### src/rtl/fork2.sv
// Four-phase handshake fork: one upstream request is split into two downstream
// requests, and upstream is acknowledged once both branches have acknowledged.
module fork2 #(
    parameter int DATA_W      = 32,
    parameter int SYNC_STAGES = 2
) (
    input  logic              clk_i,
    input  logic              rst_i,
    input  logic              req_in_i,
    input  logic [DATA_W-1:0] data_i,
    output logic              ack_in_o,
    output logic              req_out1_o,
    output logic              req_out2_o,
    input  logic              ack_out1_i,
    input  logic              ack_out2_i,
    output logic [DATA_W-1:0] data_o,
    output logic              err_o
);

    typedef enum logic [1:0] {
        IDLE,
        REQ,
        ACKD,
        RELEASE
    } state_t;

    state_t              state_q;
    logic                done1_q;
    logic                done2_q;
    logic                req_out_q;
    logic                ack_in_q;
    logic                err_q;
    logic [DATA_W-1:0]   data_q;

    logic                req_s;
    logic                ack1_s;
    logic                ack2_s;
    logic                done1_now;
    logic                done2_now;
    logic                err_hit;

    // Bundle {req, ack1, ack2} through a common synchronizer chain.
    generate
        if (SYNC_STAGES == 0) begin : g_nosync
            assign {req_s, ack1_s, ack2_s} = {req_in_i, ack_out1_i, ack_out2_i};
        end else begin : g_sync
            logic [2:0] sync_q [SYNC_STAGES];

            always_ff @(posedge clk_i) begin
                if (rst_i) begin
                    for (int i = 0; i < SYNC_STAGES; i++) begin
                        sync_q[i] <= 3'b000;
                    end
                end else begin
                    sync_q[0] <= {req_in_i, ack_out1_i, ack_out2_i};
                    for (int i = 1; i < SYNC_STAGES; i++) begin
                        sync_q[i] <= sync_q[i-1];
                    end
                end
            end

            assign {req_s, ack1_s, ack2_s} = sync_q[SYNC_STAGES-1];
        end
    endgenerate

    assign done1_now = done1_q | ack1_s;
    assign done2_now = done2_q | ack2_s;

    // A branch dropping its ack after it was counted is a protocol violation.
    assign err_hit = ((state_q == IDLE) && (ack1_s || ack2_s)) ||
                     ((state_q == REQ)  && (!req_s ||
                                            (done1_q && !ack1_s) ||
                                            (done2_q && !ack2_s)));

    always_ff @(posedge clk_i) begin
        if (rst_i) begin
            state_q   <= IDLE;
            done1_q   <= 1'b0;
            done2_q   <= 1'b0;
            req_out_q <= 1'b0;
            ack_in_q  <= 1'b0;
            err_q     <= 1'b0;
            data_q    <= '0;
        end else begin
            err_q <= err_q | err_hit;
            case (state_q)
                IDLE: begin
                    if (req_s) begin
                        data_q    <= data_i;
                        req_out_q <= 1'b1;
                        state_q   <= REQ;
                    end
                end
                REQ: begin
                    done1_q <= done1_now;
                    done2_q <= done2_now;
                    if (done1_now && done2_now) begin
                        ack_in_q <= 1'b1;
                        state_q  <= ACKD;
                    end
                end
                ACKD: begin
                    if (!req_s) begin
                        req_out_q <= 1'b0;
                        state_q   <= RELEASE;
                    end
                end
                RELEASE: begin
                    if (!ack1_s && !ack2_s) begin
                        done1_q  <= 1'b0;
                        done2_q  <= 1'b0;
                        ack_in_q <= 1'b0;
                        state_q  <= IDLE;
                    end
                end
                default: state_q <= IDLE;
            endcase
        end
    end

    assign req_out1_o = req_out_q;
    assign req_out2_o = req_out_q;
    assign ack_in_o   = ack_in_q;
    assign err_o      = err_q;
    assign data_o     = data_q;

endmodule

### config.mk
export PLATFORM = asap7
export DESIGN_NAME = fork2
export DESIGN_NICKNAME = d
export VERILOG_FILES = /design/src/rtl/fork2.sv
export SDC_FILE = /design/constraint.sdc
export NUM_CORES = 1
export LEC_CHECK = 0
export BUFFER_PORTS_ARGS = -buffer_cell BUFx2_ASAP7_75t_R
export CAP_MARGIN = 10
export CORE_UTILIZATION = 51
export CORNER = BC
export DETAILED_ROUTE_END_ITERATION = 7
export PLACE_DENSITY = 0.87
export SYNTH_ARGS = -nofsm -noshare
export SYNTH_HDL_FRONTEND = slang
export SYNTH_SLANG_ARGS = --single-unit
export TNS_END_PERCENT = 1
### constraint.sdc
# times in ps, capacitances in fF
create_clock -name clk_i -period 160 [get_ports clk_i]
set_clock_uncertainty 10 [all_clocks]
set_input_delay 8 -clock clk_i [delete_from_list [all_inputs] [get_ports clk_i]]
set_output_delay 8 -clock clk_i [all_outputs]
set_load 5 [all_outputs]
==> results of run 1 <==
## where the power goes
| group | leakage [nW] | internal (mW) | switching, mW |
|---|---|---|---|
| registers | 7.34 | 0.450 | 0.00822 |
| logic | 15.2 | 0.0854 | 0.0895 |
| clock network | 0.397 | 0.0690 | 0.136 |
| total | 22.9 | 0.604 | 0.234 |
## worst max-delay path by stage
stage,slack [ps],depth (start not counted),from,end
2_1_floorplan,11,5,state_q[1]$_SDFFE_PP0P_,data_o[10]$_SDFFE_PP0P_
3_3_place_gp,-6,3,state_q[0]$_SDFFE_PP0P_,data_o[31]$_SDFFE_PP0P_
3_5_place_dp,-10,3,state_q[0]$_SDFFE_PP0P_,data_o[28]$_SDFFE_PP0P_
4_1_cts,-3,3,state_q[0]$_SDFFE_PP0P_,data_o[28]$_SDFFE_PP0P_
5_1_grt,2,4,state_q[1]$_SDFFE_PP0P_,data_o[17]$_SDFFE_PP0P_
6_report,6,4,state_q[1]$_SDFFE_PP0P_,data_o[18]$_SDFFE_PP0P_
## what timing repair did
item / in CTS / in global routing
cloned: 0 / 1
gates resized for setup: 0 / 1
hold buffers: 43 / 0
setup endpoints to repair: 32 / 32
endpoints found under the hold margin: 43 / 0
pin swaps: 25 / 1
## synth_stat cells (2+ instances only)
| master | count |
|---|---|
| DFFHQNx1_ASAP7_75t_R | 45 |
| INVx1_ASAP7_75t_R | 39 |
| OA211x2_ASAP7_75t_R | 32 |
| OR3x1_ASAP7_75t_R | 30 |
| AO21x1_ASAP7_75t_R | 6 |
| BUFx6f_ASAP7_75t_R | 6 |
| BUFx2_ASAP7_75t_R | 5 |
| BUFx3_ASAP7_75t_R | 5 |
| AND2x2_ASAP7_75t_R | 4 |
| NOR2x1_ASAP7_75t_R | 4 |
| NAND2x1_ASAP7_75t_R | 3 |
| OR3x4_ASAP7_75t_R | 3 |
| AO22x1_ASAP7_75t_R | 2 |
| AOI21x1_ASAP7_75t_R | 2 |
| AOI221x1_ASAP7_75t_R | 2 |
## cell families (layout without fill, tap and decap cells)
group / Yosys count / after routing
buffers and inverters: 58 / 171
and+or+nand+nor: 49 / 50
xor gates and xnor gates: 1 / 1
AOI/OAI and AO/OA: 47 / 47
DFF: 45 / 45
## worst reg2reg max path, stage by stage (launching register included)
cell	delay, ps
DFFHQNx1_ASAP7_75t_R	49
NAND2x2_ASAP7_75t_R	23
BUFx3_ASAP7_75t_R	25
OR3x1_ASAP7_75t_R	22
OA211x2_ASAP7_75t_R	26
## sequential cells by signal, summed over array words and instances, names as in the netlist
register / count
req_out1_o: 1
data_o: 32
ack_in_o: 1
err_o: 1
g_sync.sync_q: 6
done2_q: 1
state_q: 2
done1_q: 1
## placed cells by master, fill, tap and decap left out, types with 2 or more instances in the layout
master / netlist / layout
BUFx2_ASAP7_75t_R: 5 / 121
DFFHQNx1_ASAP7_75t_R: 45 / 45
INVx1_ASAP7_75t_R: 39 / 39
OA211x2_ASAP7_75t_R: 32 / 32
OR3x1_ASAP7_75t_R: 30 / 30
AO21x1_ASAP7_75t_R: 6 / 6
BUFx3_ASAP7_75t_R: 5 / 6
AND2x2_ASAP7_75t_R: 4 / 4
NOR2x1_ASAP7_75t_R: 4 / 4
NAND2x1_ASAP7_75t_R: 3 / 3
OR3x4_ASAP7_75t_R: 3 / 3
NOR2x2_ASAP7_75t_R: 1 / 2
AO22x1_ASAP7_75t_R: 2 / 2
AOI21x1_ASAP7_75t_R: 2 / 2
AOI221x1_ASAP7_75t_R: 2 / 2
BUFx6f_ASAP7_75t_R: 6 / 2
## layout make-up
type / count / share of cell area [%]
clock buffer: 7 / 1.511
clock inverter: 1 / 0.1988
inverter: 40 / 4.811
multi-input combinational: 98 / 28.47
sequential: 45 / 35.79
tap: 52 / 4.135
timing repair buffer: 123 / 25.09
## metrics by stage
stage | power, mW | hold slack (ps) | setup slack (ps) | TNS, ps | area, µm²
2_1_floorplan | 0.5833 | 0.1533 | 11.00 | 0 | 27.09
3_3_place_gp | 0.6233 | 11.75 | -6.380 | -166.9 | 32.76
3_5_place_dp | 0.6246 | 11.89 | -9.620 | -264.0 | 32.76
4_1_cts | 0.8396 | 1.715 | -3.081 | -34.36 | 36.52
5_1_grt | 0.8583 | 1.711 | 1.960 | 0 | 36.67
6_report | 0.8380 | 3.685 | 5.880 | 0 | 36.67
## per-layer routing
layer  up-vias  wire length [µm]  global-route usage [%]
M1         892                 -                       -
M3         162               270                   16.50
M7           -                 0                       0
M5           0                30                   3.328
M4          39                62                   3.469
M2        1135               212                   17.15
M6           0                 0                       0
==> summary.txt, run 1 <==
Run status
  • Result of the run: complete, no violations

Timing
  • RSZ-0062 raised after global routing: false
  • Slew headroom: between 70 and 80%
  • Actual transition at the worst max-transition pin: just under 90 ps
  • Upper clock frequency limit: 6488 MHz
  • Min Tclk post-route: around 150 ps
  • Final max-slew violation count: 0
  • Post-route fraction of the period consumed by the critical path: between 90 and 100%
  • Final hold violations: 0
  • Count of final setup violators: 0

Global route
  • Global-route usage over all layers: about 8.3%
  • Vias in the first global route: 2139
  • Total overflow reported by the global router: 0
  • Largest net degree at the start of global routing: 39
  • First-pass GRT wire length: 935 µm

Detailed routing
  • Routed vias: around 2.2k
  • DR WL/cell: roughly 1.6 µm
  • Antenna Nets Post-Route: 0
  • DRC errors left: 0
  • Final wirelength: ~580 µm
  • Number of vias per cell: 6.087
  • Initial detailed-routing violation count: 45
  • 1st-pass router iterations: 4

Synth
  • Top cell type's share of synthesized area: just under 50%
  • Largest family of logic cells by synthesized area: compound AO/OA/AOI/OAI gates
  • Syn Nets: between 200 and 250
  • Sequential fraction of the synthesis area: 48.44%
  • Number of instances in the synthesized netlist: 200
  • Warnings from Yosys: 1
  • Share of synthesized cell area in and, or, nand and nor gates: around 17%
  • Biggest area contributors in the synthesized netlist: DFFHQNx1_ASAP7_75t_R 48%, OA211x2_ASAP7_75t_R 14%, OR3x1_ASAP7_75t_R 9.7%, INVx1_ASAP7_75t_R 6.3%, BUFx6f_ASAP7_75t_R 3.2%
  • Cell area after technology mapping: around 27 µm²
  • Post-synthesis compound-gate area fraction: just over 20%
  • Share of async-settable or async-resettable flops after synthesis: 0%
  • Library cell occupying the most area in the post-synthesis netlist: DFFHQNx1_ASAP7_75t_R
  • Post-synthesis sequential element count: between 40 and 50
  • Synth unique cells: 27
  • Post-synthesis share of cell area spent on full adders, half adders and majority gates: 0%
  • Primary FF master, synth: DFFHQNx1_ASAP7_75t_R
  • Avg Synthesized Cell Area: 0.1355 µm²
  • Post-synthesis share of cell area spent on xor and xnor gates: less than 1%

Clock tree
  • TritonCTS clock tree: done
  • Post-CTS Repair Setup Buffers: 0
  • Maximum number of buffers from clock root to sink: 2
  • Clock-pin slew on the worst setup and hold paths: slightly below 30 ps
  • Clock H-tree levels: 2
  • Library cell used as clock root buffer: BUFx2_ASAP7_75t_R
  • Number of buffers created by CTS: 5
  • Source-to-sink clock delay at the later pin of the worst-skew pair: between 30 and 40 ps
  • Sink count of the clock tree: 45

Final layout
  • Nets: 350
  • Register Area: approximately 13 µm²
  • Fraction of final layout cells sized beyond drive strength 1: about 56%
  • Non-filler cells in the finished layout: ~370
  • Total of fill cells in the finished design: ~260
  • Antenna cell count: 0
  • Final core area utilization: roughly 72%
  • Multi-input logic area: 10.44 µm²
  • Growth of design area from synthesis to finish: 35.36%

Die
  • Die width: approximately 9.3 µm
  • Core Area: about 50 µm²
  • Count of standard-cell rows: 26
  • Area of the die: ~86 µm²
  • Height of the die: a little over 9 µm
  • Initial Util: between 50 and 60%
  • Number of primary I/O pins: 73

Critical path
  • Required time at the endpoint of the critical path: roughly 190 ps
  • CP Max Fanout: 12
  • Worst setup slack for register-to-register paths: 6 ps
  • Top delay family on crit path: flip-flops
  • Slowest cell on crit path: DFFHQNx1_ASAP7_75t_R
  • Startpoint of the most critical register-to-register path: state_q[1]$_SDFFE_PP0P_
  • Type of destination of the critical path: flop
  • Cell-by-cell trace of the critical path: NAND2x2 -> BUFx3 -> OR3x1 -> OA211x2
  • Worst-case reg-to-reg path depth: 4
  • Reg-to-reg endpoint: data_o[18]$_SDFFE_PP0P_
  • Delay contributed by the slowest stage of the critical path: approximately 49 ps
  • Type of the setup path with the least slack: reg -> reg
  • Critical path buffers and inverters: 1
  • Type of origin of the critical path: flop
  • Arrival time at the worst endpoint: roughly 180 ps

Placed design
  • HPWL Detailed: 378.4 µm
  • Placed Cells: ~310
  • Final RePlAce weighted congestion: around 0.51
  • Number of input and output port buffers inserted: 72

Min path
  • Worst min path class: in -> reg
  • Critical hold path startpoint: req_in_i
  • Cell count of the worst hold path: 5
  • Hold Crit Endpoint: g_sync.sync_q[0][2]$_SDFF_PP0_

Power and ir drop
  • LEAKAGE: roughly 23 nW
  • Peak supply drop: 5.299 mV
  • Pwr per Cell Area: 22850 mW/mm²

Run
  • Maxcap violations: 0
No activity file was read; power rests on OpenSTA's default activity.
==> run 2, diff against run 1 <==
CORE_UTILIZATION = 46   (was 51)
PLACE_DENSITY = 0.83   (was 0.87)
clock period = 140 ps   (was 160 ps; I/O delays follow)
==> summary.txt, run 2 (synthesis results as in run 1) <==
Timing
  • Upper clock frequency limit: just under 7000 MHz
  • Final max-slew violation count: 0
  • Count of final setup violators: 31
  • Post-route fraction of the period consumed by the critical path: 103.8%
  • Min Tclk post-route: between 100 and 150 ps
  • Slew headroom: between 80% and 90%
  • Final hold slack: ~1.6 ps
  • Minimum setup slack in the final design: -5.332 ps
  • Actual transition at the worst max-transition pin: 32.46 ps
  • Final hold violations: 0
  • RSZ-0062 raised after global routing: true

Die
  • Area of the die: 93.59 µm²
  • Count of standard-cell rows: 28
  • Initial Util: 47.06%
  • Die width: slightly below 10 µm
  • Core Area: approximately 58 µm²
  • Height of the die: just under 10 µm
  • Number of primary I/O pins: 73

Detailed routing
  • Number of vias per cell: 5.831
  • DR WL/cell: 1.486 µm
  • Highest metal layer used by the detailed router: M5
  • Antenna Nets Post-Route: 0
  • DRC errors left: 0
  • Initial detailed-routing violation count: 39
  • DRT M2 WL: 202 µm
  • 1st-pass router iterations: 4
  • Final wirelength: approximately 570 µm
  • Routed vias: 2245
  • Total length of routed M3 wires: approximately 260 µm
  • Detail Route M4 WL: 81 µm

Min path
  • Worst min path class: in -> reg

Final layout
  • Total of fill cells in the finished design: 268
  • Antenna cell count: 0
  • Nets: about 370
  • Fraction of final layout cells sized beyond drive strength 1: 58.66%
  • Growth of design area from synthesis to finish: 42.46%
  • Flip-flop count of the largest register after layout: 32
  • Most common cell after layout, fill and taps aside: BUFx2_ASAP7_75t_R
  • Top library cells by usage in the layout, fill and taps aside: 123 x BUFx2_ASAP7_75t_R, 45 x DFFHQNx1_ASAP7_75t_R, 38 x INVx1_ASAP7_75t_R, 32 x OA211x2_ASAP7_75t_R, 30 x OR3x1_ASAP7_75t_R
  • Final core area utilization: approximately 67%
  • Summed area of non-filler cells in the final layout: roughly 39 µm²

Power and ir drop
  • Switching power share of the total: 25.54%
  • Pwr per Cell Area: ~27000 mW/mm²
  • LEAKAGE: ~25 nW
  • Peak supply drop: a little under 8 mV
  • Reported net switching power: between 200 and 300 µW
  • Sequential share of power: between 40% and 50%
  • Power, Total: between 1 and 1.5 mW
  • Total internal power: 782.7 µW
  • Clock share of power: 30.2%
  • Logic gate share of total power: around 20%

Clock tree
  • Clock H-tree levels: 2
  • Library cell used as clock root buffer: BUFx2_ASAP7_75t_R
  • Source-to-sink clock delay at the later pin of the worst-skew pair: roughly 40 ps
  • Maximum number of buffers from clock root to sink: 2
  • Sink count of the clock tree: 45
  • TritonCTS clock tree: done
  • Number of buffers created by CTS: 5
  • Clock-pin slew on the worst setup and hold paths: slightly above 30 ps

Critical path
  • CP Max Fanout: 8
  • Type of destination of the critical path: flop
  • Type of the setup path with the least slack: reg -> reg
  • Required time at the endpoint of the critical path: 170 ps
  • Arrival time at the worst endpoint: roughly 180 ps
  • Type of origin of the critical path: flop

Global route
  • Global-route usage over all layers: between 8 and 9%
  • Largest net degree at the start of global routing: 19
  • First-pass GRT wire length: roughly 960 µm
  • Total overflow reported by the global router: 0
  • Vias in the first global route: around 2.2k

Placed design
  • Number of input and output port buffers inserted: approximately 70
  • HPWL Detailed: slightly above 400 µm
  • Final RePlAce weighted congestion: 0.5010
  • Instance area after placement: ~34 µm²

Run status
  • Failing checks: negative setup slack
  • Result of the run: complete, but fails checks

Run
  • Maxcap violations: 0
## run 2: cell types whose count changed in the layout (fill, tap and decap cells not counted), sizes merged
cell  change
BUF      +17
INV       -1
NOR2      -1
## run 2: power groups by stage
stage | logic, mW | registers (mW) | clock network (mW)
after floorplan | 0.125 | 0.541 | 0
after global placement | 0.179 | 0.542 | 0
after detailed placement | 0.180 | 0.543 | 0
after CTS | 0.208 | 0.524 | 0.320
after global routing | 0.219 | 0.525 | 0.333
final | 0.210 | 0.524 | 0.317
## run 2: worst paths after layout
| check | start | to | slack [ps] | cells past startpoint |
|---|---|---|---|---|
| max | state_q[0]$_SDFFE_PP0P_ | data_o[12]$_SDFFE_PP0P_ | -5 | 4 |
| min | data_i[18] | data_o[18]$_SDFFE_PP0P_ | 2 | 4 |
| max reg2reg | state_q[0]$_SDFFE_PP0P_ | data_o[12]$_SDFFE_PP0P_ | -5 | 4 |
| min reg2reg | g_sync.sync_q[0][0]$_SDFF_PP0_ | g_sync.sync_q[0][3]$_SDFF_PP0_ | 22 | 1 |
## run 2: repair_timing
| action | CTS | global route |
|---|---|---|
| hold endpoints to repair | 44 | 2 |
| pin swaps | 13 | 4 |
| setup buffers | 1 | 0 |
| resized for setup | 0 | 4 |
| hold buffers | 44 | 2 |
| setup endpoints to repair | 30 | 36 |
| cloned | 0 | 0 |
## run 2: stage by stage
stage                     std cells  setup TNS (ps)  worst slack (ps)
after detailed placement        330          -240.0            -9.478
after floorplan                 200          -270.2            -8.715
after CTS                       383          -103.3            -5.733
after global placement          330          -181.8            -6.998
after global routing            385          -242.0            -10.66
final                           385          -108.7            -5.332
## run 2: layout make-up
class	instances	area [µm²]	share of cell area [%]
Inverter	40	1.779	4.609
Timing Repair Buffer	139	10.82	28.03
Multi-Input combinational cell	97	10.29	26.67
Clock buffer	8	0.9477	2.456
Sequential cell	45	13.12	34.00
Tap cell	56	1.633	4.231
## run 2: critical path, cell delays in order (launching register included)
cell	delay (ps)
DFFHQNx1_ASAP7_75t_R	49
NAND2x2_ASAP7_75t_R	18
BUFx3_ASAP7_75t_R	22
OR3x1_ASAP7_75t_R	21
OA211x2_ASAP7_75t_R	26
## run 2: layer usage
metal	GRT usage, %	vias up
M2	16.95	1110
M7	0	-
M5	3.100	0
M6	0	0
M3	15.77	179
M4	3.694	35
M1	-	921
==> run 3, diff against run 2 <==
==> constraint.sdc (replaced) <==
# times in ps, capacitances in fF
create_clock -name clk_i -period 140 [get_ports clk_i]
set_clock_uncertainty 10 [all_clocks]
set_input_delay 14 -clock clk_i [delete_from_list [all_inputs] [get_ports clk_i]]
set_output_delay 14 -clock clk_i [all_outputs]
set_load 5 [all_outputs]
==> summary.txt, run 3 (synthesis results as in run 1) <==
Clock tree
  • Clock H-tree levels: 2
  • Clock-pin slew on the worst setup and hold paths: a little under 30 ps
  • Number of buffers created by CTS: 5
  • Source-to-sink clock delay at the later pin of the worst-skew pair: 40 ps
  • TritonCTS clock tree: done
  • Library cell used as clock root buffer: BUFx2_ASAP7_75t_R
  • Sink count of the clock tree: 45
  • Maximum number of buffers from clock root to sink: 2

Global route
  • Total overflow reported by the global router: 0
  • Global-route usage over all layers: under 10%
  • First-pass GRT wire length: 918 µm
  • Global-route track usage on M3: around 15%
  • Vias in the first global route: 2226
  • Largest net degree at the start of global routing: 19
  • GR peak layer: M2
  • M2 demand-to-capacity share in global routing: between 10% and 20%
  • M4 track utilization from global routing: between 3 and 4%

Die
  • Core Area: about 58 µm²
  • Height of the die: 9.674 µm
  • Initial Util: 47.06%
  • Area of the die: ~94 µm²
  • Number of primary I/O pins: 73
  • Count of standard-cell rows: 28
  • Die width: about 9.7 µm

Timing
  • Slew headroom: 89.34%
  • Post-route fraction of the period consumed by the critical path: 104.4%
  • Final hold slack: 2.955 ps
  • RSZ-0062 raised after global routing: true
  • Final hold violations: 0
  • Min Tclk post-route: about 150 ps
  • Actual transition at the worst max-transition pin: approximately 34 ps
  • Upper clock frequency limit: ~7000 MHz
  • Final max-slew violation count: 0
  • Minimum setup slack in the final design: -6.191 ps
  • Count of final setup violators: 31
  • Aggregate negative setup slack: -127.2 ps

Detailed routing
  • 1st-pass router iterations: 3
  • Antenna Nets Post-Route: 0
  • Final wirelength: approximately 570 µm
  • Routed vias: 2199
  • Initial detailed-routing violation count: 97
  • DRC errors left: 0
  • Number of vias per cell: roughly 5.8
  • DR WL/cell: between 1 and 1.5 µm

Final layout
  • Most common cell after layout, fill and taps aside: BUFx2_ASAP7_75t_R
  • Growth of design area from synthesis to finish: 39.29%
  • Final core area utilization: between 60% and 70%
  • Antenna cell count: 0
  • Nets: 359
  • Total of fill cells in the finished design: between 200 and 300
  • Fraction of final layout cells sized beyond drive strength 1: between 50% and 60%
  • Flip-flop count of the largest register after layout: 32
  • Non-filler cells in the finished layout: 379
  • Summed area of non-filler cells in the final layout: around 38 µm²
  • Top library cells by usage in the layout, fill and taps aside: 114 x BUFx2_ASAP7_75t_R, 45 x DFFHQNx1_ASAP7_75t_R, 39 x INVx1_ASAP7_75t_R, 32 x OA211x2_ASAP7_75t_R, 30 x OR3x1_ASAP7_75t_R

Power and ir drop
  • Pwr per Cell Area: about 26000 mW/mm²
  • LEAKAGE: about 24 nW
  • Peak supply drop: 6.123 mV
  • Power, Total: around 960 µW

Placed design
  • Worst slack at placement: -9.937 ps
  • Number of input and output port buffers inserted: 72
  • Final RePlAce weighted congestion: 0.5042
  • HPWL Detailed: 411.6 µm
  • Instance area after placement: between 30 and 40 µm²
  • Placed Cells: 330

Run status
  • Failing checks: negative setup slack
  • Result of the run: complete, but fails checks

Critical path
  • Type of origin of the critical path: flop
  • CP Max Fanout: 13
  • Type of the setup path with the least slack: reg -> reg
  • Required time at the endpoint of the critical path: approximately 170 ps
  • Critical Path Start: state_q[1]$_SDFFE_PP0P_
  • Type of destination of the critical path: flop
  • Arrival time at the worst endpoint: ~180 ps
  • Startpoint of the most critical register-to-register path: state_q[1]$_SDFFE_PP0P_

Min path
  • Worst min path class: in -> reg
  • Critical hold path startpoint: data_i[0]

Run
  • Maxcap violations: 0
-- run 3: path summary, 6_finish.rpt --
path | slack [ps] | to | cells past startpoint
min | 3 | data_o[0]$_SDFFE_PP0P_ | 3
min reg2reg | 24 | g_sync.sync_q[0][3]$_SDFF_PP0_ | 1
max reg2reg | -6 | data_o[29]$_SDFFE_PP0P_ | 4
max | -6 | data_o[29]$_SDFFE_PP0P_ | 4
-- run 3: where the power goes --
| group | switching (mW) | internal [mW] |
|---|---|---|
| clock network | 0.156 | 0.0788 |
| registers | 0.00920 | 0.514 |
| logic | 0.102 | 0.103 |
| total | 0.267 | 0.697 |
-- run 3: timing repair --
action / 4_1_cts / 5_1_grt
endpoints found under the setup margin: 35 / 41
pin swaps: 15 / 5
hold buffers: 40 / 0
hold endpoints to repair: 41 / 0
gates resized for setup: 3 / 1
setup buffers: 1 / 0
cloned: 0 / 0
-- run 3: cell type report --
class / count / area [µm²] / share of cell area [%]
well taps: 56 / 1.633 / 4.328
repair buffers: 133 / 10.29 / 27.28
flip-flops and latches: 45 / 13.12 / 34.78
inverters: 40 / 1.764 / 4.675
clock buffers: 7 / 0.5540 / 1.468
clock inverters: 1 / 0.07290 / 0.1932
multi-input cells: 97 / 10.29 / 27.28
-- run 3: critical path, cell delays in order (launching register included) --
cell	delay (ps)
DFFHQNx1_ASAP7_75t_R	49
NAND2x2_ASAP7_75t_R	18
BUFx6f_ASAP7_75t_R	21
OR3x1_ASAP7_75t_R	21
OA211x2_ASAP7_75t_R	25
-- run 3: per-layer routing --
metal / vias to the layer above / wire length (µm)
M6: 0 / 0
M5: 0 / 31
M3: 155 / 258
M4: 33 / 74
M1: 909 / -
M2: 1102 / 205
M7: - / 0
